==> src/rtl/mem_access_unit_pkg.sv <==
// Shared encodings for the load/store front-end: access sizes, error codes, FSM states.
package mem_access_unit_pkg;

  localparam logic [1:0] SZ_BYTE = 2'd0;
  localparam logic [1:0] SZ_HALF = 2'd1;
  localparam logic [1:0] SZ_WORD = 2'd2;
  localparam logic [1:0] SZ_ILL  = 2'd3;

  localparam logic [1:0] ERR_OK    = 2'd0;
  localparam logic [1:0] ERR_ALIGN = 2'd1;
  localparam logic [1:0] ERR_RANGE = 2'd2;
  localparam logic [1:0] ERR_SIZE  = 2'd3;

  typedef enum logic [1:0] {
    IDLE   = 2'd0,
    ACCESS = 2'd1,
    RESP   = 2'd2
  } state_t;

  function automatic logic [3:0] byte_en(input logic [1:0] size, input logic [1:0] off);
    logic [3:0] be;
    be = 4'b0000;
    case (size)
      SZ_BYTE: be = 4'b0001 << off;
      SZ_HALF: be = off[1] ? 4'b1100 : 4'b0011;
      SZ_WORD: be = 4'b1111;
      default: be = 4'b0000;
    endcase
    return be;
  endfunction

endpackage

==> src/rtl/mem_access_unit_lane_extract.sv <==
// Picks the byte/half/word lane out of a memory word and sign- or zero-extends it.
// Purely combinational so it can be shared with a bypass path.
module mau_lane_extract
  import mem_access_unit_pkg::*;
(
  input  logic [31:0] word,
  input  logic [1:0]  off,
  input  logic [1:0]  size,
  input  logic        sgn,
  output logic [31:0] data
);

  logic [31:0] shifted;
  logic [7:0]  lane_b;
  logic [15:0] lane_h;

  assign shifted = word >> {off, 3'b000};
  assign lane_b  = shifted[7:0];
  assign lane_h  = off[1] ? word[31:16] : word[15:0];

  always_comb begin
    data = word;
    case (size)
      SZ_BYTE: data = sgn ? {{24{lane_b[7]}}, lane_b} : {24'h0, lane_b};
      SZ_HALF: data = sgn ? {{16{lane_h[15]}}, lane_h} : {16'h0, lane_h};
      default: data = word;
    endcase
  end

endmodule

==> src/rtl/mem_access_unit.sv <==
// Load/store front-end: one request -> fault check -> one memory cycle -> one response.
// Fixed 3-cycle turnaround; faults still take the ACCESS slot but never touch memory.
module mem_access_unit
  import mem_access_unit_pkg::*;
#(
  parameter logic [31:0] ADDR_BASE = 32'h0000_0000,
  parameter int          DM_AW     = 11,
  parameter int          CNT_W     = 16
) (
  input  logic             clk,
  input  logic             rst_n,
  input  logic             req_valid,
  output logic             req_ready,
  input  logic             req_we,
  input  logic [1:0]       req_size,
  input  logic             req_signed,
  input  logic [31:0]      req_addr,
  input  logic [31:0]      req_wdata,
  output logic [DM_AW-1:0] dm_a,
  output logic [3:0]       dm_be,
  output logic [31:0]      dm_wd,
  output logic             dm_we,
  input  logic [31:0]      dm_rd,
  output logic             rsp_valid,
  input  logic             rsp_ready,
  output logic [31:0]      rsp_rdata,
  output logic [1:0]       rsp_err,
  output logic [CNT_W-1:0] err_count
);

  state_t           state_q, state_d;
  logic             we_q, sgn_q;
  logic [1:0]       size_q, off_q, err_q;
  logic [3:0]       be_q;
  logic [DM_AW-1:0] a_q;
  logic [31:0]      wd_q;
  logic [1:0]       err_in;
  logic [31:0]      ld_data;
  logic             accept;

  always_comb begin
    err_in = ERR_OK;
    if (req_size == SZ_ILL)
      err_in = ERR_SIZE;
    else if (req_addr[31:DM_AW+2] != ADDR_BASE[31:DM_AW+2])
      err_in = ERR_RANGE;
    else if ((req_size == SZ_HALF && req_addr[0]) ||
             (req_size == SZ_WORD && req_addr[1:0] != 2'b00))
      err_in = ERR_ALIGN;
  end

  always_comb begin
    state_d   = state_q;
    req_ready = 1'b0;
    case (state_q)
      IDLE: begin
        req_ready = 1'b1;
        if (req_valid) state_d = ACCESS;
      end
      ACCESS: state_d = RESP;
      RESP:   if (rsp_ready) state_d = IDLE;
      default: state_d = IDLE;
    endcase
  end

  assign accept = (state_q == IDLE) && req_valid;

  // Memory strobes are decoded from state so an async reset kills them immediately.
  assign dm_a      = a_q;
  assign dm_be     = (state_q == ACCESS && err_q == ERR_OK) ? be_q : 4'b0000;
  assign dm_we     = (state_q == ACCESS) && (err_q == ERR_OK) && we_q;
  assign dm_wd     = (state_q == ACCESS) ? wd_q : 32'h0;
  assign rsp_valid = (state_q == RESP);

  mau_lane_extract u_lane (
    .word (dm_rd),
    .off  (off_q),
    .size (size_q),
    .sgn  (sgn_q),
    .data (ld_data)
  );

  always_ff @(posedge clk or negedge rst_n) begin
    if (!rst_n) begin
      state_q   <= IDLE;
      we_q      <= 1'b0;
      sgn_q     <= 1'b0;
      size_q    <= SZ_BYTE;
      off_q     <= 2'b00;
      err_q     <= ERR_OK;
      be_q      <= 4'b0000;
      a_q       <= '0;
      wd_q      <= 32'h0;
      rsp_rdata <= 32'h0;
      rsp_err   <= ERR_OK;
      err_count <= '0;
    end else begin
      state_q <= state_d;
      if (accept) begin
        we_q   <= req_we;
        sgn_q  <= req_signed;
        size_q <= req_size;
        off_q  <= req_addr[1:0];
        err_q  <= err_in;
        be_q   <= byte_en(req_size, req_addr[1:0]);
        a_q    <= req_addr[DM_AW+1:2];
        wd_q   <= req_wdata;
      end
      if (state_q == ACCESS) begin
        rsp_err   <= err_q;
        rsp_rdata <= (err_q == ERR_OK && !we_q) ? ld_data : 32'h0;
        if (err_q != ERR_OK && err_count != {CNT_W{1'b1}})
          err_count <= err_count + CNT_W'(1);
      end
    end
  end

endmodule
==> config.mk <==
export PLATFORM = ihp-sg13g2
export DESIGN_NAME = mem_access_unit
export DESIGN_NICKNAME = d
export VERILOG_FILES = /design/src/rtl/mem_access_unit_pkg.sv /design/src/rtl/mem_access_unit_lane_extract.sv /design/src/rtl/mem_access_unit.sv
export SDC_FILE = /design/constraint.sdc
export NUM_CORES = 1
export LEC_CHECK = 0
export ABC_AREA = 1
export BUFFER_PORTS_ARGS = -buffer_cell sg13g2_buf_2
export CORE_ASPECT_RATIO = 2
export CORE_UTILIZATION = 56
export CTS_BUF_LIST = sg13g2_buf_4 sg13g2_buf_8 sg13g2_buf_16
export CTS_CLUSTER_DIAMETER = 120
export DETAILED_ROUTE_END_ITERATION = 12
export PLACE_DENSITY = 0.88
export SKIP_CTS_REPAIR_TIMING = 1
export SYNTH_ARGS = -nofsm -noshare
export SYNTH_HDL_FRONTEND = slang
export SYNTH_HIERARCHICAL = 1
export SYNTH_SLANG_ARGS = --single-unit
==> constraint.sdc <==
create_clock -name clk -period 3.9 [get_ports clk]
set_clock_uncertainty 0.15 [all_clocks]
set_input_delay 0.195 -clock clk [delete_from_list [all_inputs] [get_ports clk]]
set_output_delay 0.195 -clock clk [all_outputs]
set_load 0.005 [all_outputs]
==> out/metrics.yaml, run 1 <==
fmax_mhz: 423.6
fin_area_um2: 13340
die-height_um: 223.6
worst_slew_pin_slew_ps: 337.6
final-seq-area_um2: 5242
period_minus_slack_ps: 2361
cts-root-buf: "buf_8"
gr-total-overflow: 0
syn_to_final_growth_pct: 34.00
hold_path.class: "in2reg"
yosysSeqAreaShare: 0.5264
rsz0062_at_grt: "false"
power-per-cell-area_nw_per_um2: 301.1
core_um2: 17340
hpwl_mm: 19.14
required_ps: 3930
numPortBuffers: 203
antenna_found_initial: 0
drcViolationCount: 0
yosysWarnings: 4
antenna_cells: 0
wl_per_cell_um: 27.98
dr.pass1.iters: 5
die_x_um: 129.3
cts_buffers: 17
synth_comb_area_leader: "simple AND/OR/NAND/NOR gates"
htreeDepth: 4
first_iter_violations: 333
vias: 5360
r2r_start: "err_count[0]"
drv_cap: 0
wl_metal3_mm: 10.87
timing.hold.ws_ps: 7.717
relSlewSlack: 0.8653
synth.ff_latch_count: 107
hold_violations: 0
synth_simple_gate_area_frac: 0.2227
globalplace.congestion: 0.6327
netlist_area_um2: 9957
cts_buffer_depth: 2
tapCellCount: 0
rr_worst_depth: 10
ios: 204
synthMuxAreaShare: 0.08382
synth_cell_type_count: 30
cts.sinks: 107
place_ws_ps: 1604
finalSetupTns_ps: 0
grt_max_degree: 17
multi_input_area_um2: 3861
via_per_inst: 5.996
reg2reg_slack_ps: 1540
r2r-end: "err_count[6]"
syn_inst: 599
fin_nets: 995
setup-violations-final: 0
startpoint_type: "register"
dieArea_um2: 28910
wl_metal2_mm: 12.34
avgSynthCellArea_um2: 16.62
endpoint: "err_count[6]"
outcome: "finished with violations"
synth_compound_area_frac: 0.06956
arrival_ps: 2390
start_util: 0.5744
critPathLaunch: "err_count[0]"
layout_commonest_cell: "buf_2"
setup_slack_ps: 1539
synthXorXnorAreaFrac: 0.01166
wl_metal4_mm: 1.806
crit_type: "reg2reg"
grt_pass1_wl_mm: 34.67
fin_crit_sh: 0.6053
drtAntennaViolNets: 0
critPathCaptureType: "register"
cts_tree: "built"
clock_latency_ps: 300
first_global_vias: 5012
grt_usage: 0.1075
most-common-layout-cells: "buf_2 (204), dfrbpq_1 (107), nand3_1 (94)"
drt-total-wl_mm: 25.01
drive_gt1_frac: 0.2629
vdd_drop_max_v: 0.004918
synth_nets: 703
fillers: 651
final_max_slew_viol_count: 0
fp-row-count: 49
crit_path_max_fanout: 8
leakage_nw: 376.7
drv_fanout: 1
clk_pin_slew_worst_paths_ps: 30
violations: "fanout limit"
placedInstanceArea_um2: 11780
-- area by class of cell --
cell class,count,share of cell area
clock buffer,17,0.05616
clock inverter,5,0.002040
sequential,107,0.3928
timing repair buffer,310,0.2290
inverter,73,0.03060
multi-input combinational,382,0.2894
-- per-stage QoR --
stage          power (mW)    util  instances
2_1_floorplan       2.726       -        599
3_3_place_gp        2.996  0.6796        824
3_5_place_dp        3.041  0.6796        824
4_1_cts             3.963  0.7244        846
5_1_grt             4.182  0.7696        894
6_report            4.017  0.7696        894
-- how the worst min path moves through the flow --
stage | startpoint | endpoint | slack, ps | depth (start not counted)
floorplan | be_q[3] | be_q[3] | 120 | 2
global placement | rsp_err[0] | rsp_err[0] | 130 | 2
detailed placement | rsp_rdata[12] | rsp_rdata[12] | 140 | 2
CTS | rsp_ready | state_q[1] | -120 | 2
global route | req_addr[0] | off_q[0] | 10 | 3
finish | req_addr[0] | be_q[1] | 8 | 3
-- kinds of logic after synthesis --
family	Yosys count
compound gates	74
xor+xnor	8
buf+inv	110
flops	107
mux	46
simple gates	254
-- registers in the layout, summed over array words and instances, names as in the netlist --
name / cells
rsp_rdata: 32
rsp_err: 2
be_q: 4
state_q: 2
we_q: 1
err_q: 2
size_q: 2
wd_q: 32
off_q: 2
err_count: 16
sgn_q: 1
dm_a: 11
-- metal layers --
layer | share of wire | vias to the layer above | GRT usage
Metal1 | - | 2651 | -
Metal2 | 0.49 | 2449 | 0.2678
Metal4 | 0.072 | 0 | 0.009377
Metal5 | 0 | - | 0
Metal3 | 0.43 | 260 | 0.1619
-- power breakdown --
part / switching (mW) / total (mW) / internal (mW)
logic: 0.552 / 1.08 / 0.532
registers: 0.124 / 2.01 / 1.89
clock network: 0.302 / 0.919 / 0.618
-- cells in the mapped netlist --
cell type / n / area (um2)
nand2_2: 3 / 32.66
a22oi_1: 12 / 130.2
nor2b_1: 36 / 326.6
xnor2_1: 5 / 72.58
inv_1: 69 / 375.6
inv_2: 3 / 21.77
nor2_1: 22 / 159.7
buf_1: 23 / 166.9
nor3_1: 1 / 9.072
xor2_1: 3 / 43.55
buf_4: 3 / 43.55
inv_4: 1 / 10.89
buf_8: 4 / 94.35
buf_2: 4 / 36.29
nand2b_2: 1 / 14.52
buf_16: 2 / 90.72
dlygate4sd2_1: 1 / 14.52
nand2_1: 61 / 442.7
nor3_2: 3 / 48.99
a21oi_1: 12 / 108.9
nor4_1: 4 / 43.55
and2_1: 1 / 9.072
dfrbpq_1: 107 / 5242
nor2_2: 3 / 32.66
o21ai_1: 50 / 453.6
nand4_1: 6 / 65.32
nand2b_1: 17 / 154.2
and3_1: 2 / 25.40
nand3_1: 94 / 852.8
mux2_1: 46 / 834.6
-- critical path: stages, from the launching register on --
cell and delay, ps:
dfrbpq_1 230, nand2_2 110, nor3_2 190, nand4_1 260
nor3_2 210, nand4_1 290, nor3_2 160, nand3_1 290
buf_1 210, nand3_1 70, nand2_1 60
No activity file was read; power rests on OpenSTA's default activity.
==> run 2: changes to the inputs <==
ABC_AREA = 0   (was 1)
CORE_UTILIZATION = 51   (was 56)
PLACE_DENSITY = 0.82   (was 0.88)
clock period = 2.3 ns   (was 3.9 ns; I/O delays follow)
==> run 2 against run 1 <==
Worst setup slack worse by 1100 ps. Worst hold slack got worse by 20 ps. Largest cell class unchanged. Routed wire length shrank 3.1%. The run ends with hold timing, fanout limit unresolved. First-iteration DRC count increased by 7.5%. Synthesized cell count down 10%. Clock-buffer cell count is the same.
==> out/metrics.yaml, run 2 <==
outcome: "finished with violations"
violations: "hold timing, fanout limit"
slowest_stage: "dfrbpq_1"
clock_latency_ps: 300
avgSynthCellArea_um2: 18.00
htreeDepth: 4
crit_path_max_fanout: 8
worst_slew_pin_slew_ps: 382.5
arrival_ps: 1610
drtAntennaViolNets: 0
die_x_um: 132.3
drv_fanout: 1
hpwl_mm: 18.62
syn_to_final_growth_pct: 37.64
startpoint_type: "register"
relSlewSlack: 0.8474
drcViolationCount: 0
start_util: 0.5171
path_cells: "nor2b_1 > buf_1 > buf_1 > buf_1 > buf_1 > and2_1 > buf_2"
yosysWarnings: 4
antenna_found_initial: 0
first_global_vias: 4673
cts_buffer_depth: 2
hold_violations: 8
wl_per_cell_um: 28.62
fp-row-count: 51
setup_slack_ps: 429.2
syn_inst: 537
place_ws_ps: 605.1
synth_nets: 641
fmax_mhz: 534.5
synth_ff_type: "dfrbpq_1"
clk_pin_slew_worst_paths_ps: 30
ios: 204
grt_max_degree: 17
cts-root-buf: "buf_8"
via_per_inst: 5.920
fin_nets: 948
wl_metal4_um: 996
antenna_cells: 0
drt-total-wl_mm: 24.24
fin_crit_sh: 0.8134
critPathCaptureType: "output pin"
synth.area.top_cells: "dfrbpq_1 (54%), mux2_1 (10%), o21ai_1 (5.6%), nand2_1 (4.6%), and2_1 (3.9%)"
wl_metal2_mm: 13.48
synth.ff_latch_count: 107
first_iter_violations: 358
crit_type: "reg2out"
core_um2: 18690
netlist_area_um2: 9665
hold_path.class: "in2reg"
ys_top_cells_by_count: "dfrbpq_1 (107), nand2_1 (61), o21ai_1 (60)"
yosysSeqAreaShare: 0.5424
cpPeakStageDelay_ps: 210
synth_top_area_frac: 0.5424
fin_area_um2: 13300
final_max_slew_viol_count: 0
cts_buffers: 17
finalSetupTns_ps: 0
synth_cell_type_count: 33
synth_area_leader_cell: "dfrbpq_1"
power-per-cell-area_nw_per_um2: 523.1
cts.sinks: 107
dieArea_um2: 30400
leakage_nw: 457.1
layout_commonest_cell: "buf_2"
fillers: 814
period_minus_slack_ps: 1871
die-height_um: 229.7
power_mw: 6.959
cts_tree: "built"
cpMostUsedCell: "buf_1"
crit_family: "buffers and inverters"
synth_most_common_cell: "dfrbpq_1"
dr.pass1.iters: 4
most-common-layout-cells: "buf_2 (207), dfrbpq_1 (107), nand2_1 (61)"
grt_pass1_wl_mm: 33.65
grt_usage: 0.1008
path_buf_inv: 5
vias: 5014
wl_metal3_mm: 9.767
tapCellCount: 0
numPortBuffers: 203
reg_top3: "rsp_rdata: 32 flops, wd_q: 32 flops, err_count: 16 flops"
rsz0062_at_grt: "false"
drive_gt1_frac: 0.2881
setup-violations-final: 0
gr-total-overflow: 0
placedInstanceArea_um2: 11560
required_ps: 2040
drv_cap: 0
globalplace.congestion: 0.5854
timing.hold.ws_ps: -12.74
vdd_drop_max_v: 0.005503
==> run 2: cell count changes after synthesis, sizes merged, moves of 11 or more <==
cell	delta
and2	+41
nand3	-90
inv	-32
nand2b	-11
a21o	+17
nor2b	-21
==> run 2: power breakdown <==
part	switching [mW]	internal, mW
sequential	0.230	3.25
clock	0.533	1.05
combinational	0.939	0.955
total	1.70	5.26
==> run 2: worst register-to-register path, stage delays in order, from the launching register on <==
cell and delay [ps]:
dfrbpq_1 200, nor2_1 100, nand2_1 240, inv_1 280
buf_2 220, buf_1 220, mux2_1 210
==> run 2: through the flow <==
stage / std cells / util
after floorplan: 537 / -
after global placement: 766 / 0.6186
after detailed placement: 766 / 0.6186
after CTS: 788 / 0.6602
after global routing: 847 / 0.7117
final: 847 / 0.7117
==> run 2: cells by family (layout without fill, tap and decap cells) <==
family / count (synthesis) / after routing / share of synthesized area
AND/OR/NAND/NOR: 188 / 188 / 0.1714
AO/OA/AOI/OAI: 112 / 112 / 0.1156
flip-flops: 107 / 107 / 0.5424
buffers and inverters: 70 / 380 / 0.05932
multiplexers: 56 / 56 / 0.1053
XOR/XNOR: 4 / 4 / 0.006008
==> run 2: path summary, 6_finish.rpt <==
check                                   start             to  slack [ps]  cells past startpoint
worst max-delay path               state_q[0]      dm_wd[29]         430                      7
worst min-delay path                dm_rd[28]  rsp_rdata[28]         -10                      5
worst max register to register     state_q[0]        dm_a[2]         570                      6
worst min register to register  rsp_rdata[24]  rsp_rdata[24]         130                      2
max in group asynchronous               rst_n   err_count[4]        1080                      5
min in group asynchronous               rst_n       dm_a[10]         290                      2
==> run 2: cell type report <==
| type | count | area (um2) | area share |
|---|---|---|---|
| multi-input combinational | 360 | 3850 | 0.2894 |
| clock buffer | 17 | 749.3 | 0.05633 |
| sequential | 107 | 5242 | 0.3940 |
| clock inverter | 5 | 27.22 | 0.002046 |
| inverter | 41 | 223.2 | 0.01678 |
| timing repair buffer | 317 | 3211 | 0.2414 |
==> run 2: layer usage <==
layer / part of all wire / up-vias / GRT usage
Metal5: 0 / - / 0
Metal3: 0.40 / 176 / 0.1465
Metal1: - / 2517 / -
Metal2: 0.56 / 2321 / 0.2729
Metal4: 0.041 / 0 / 0
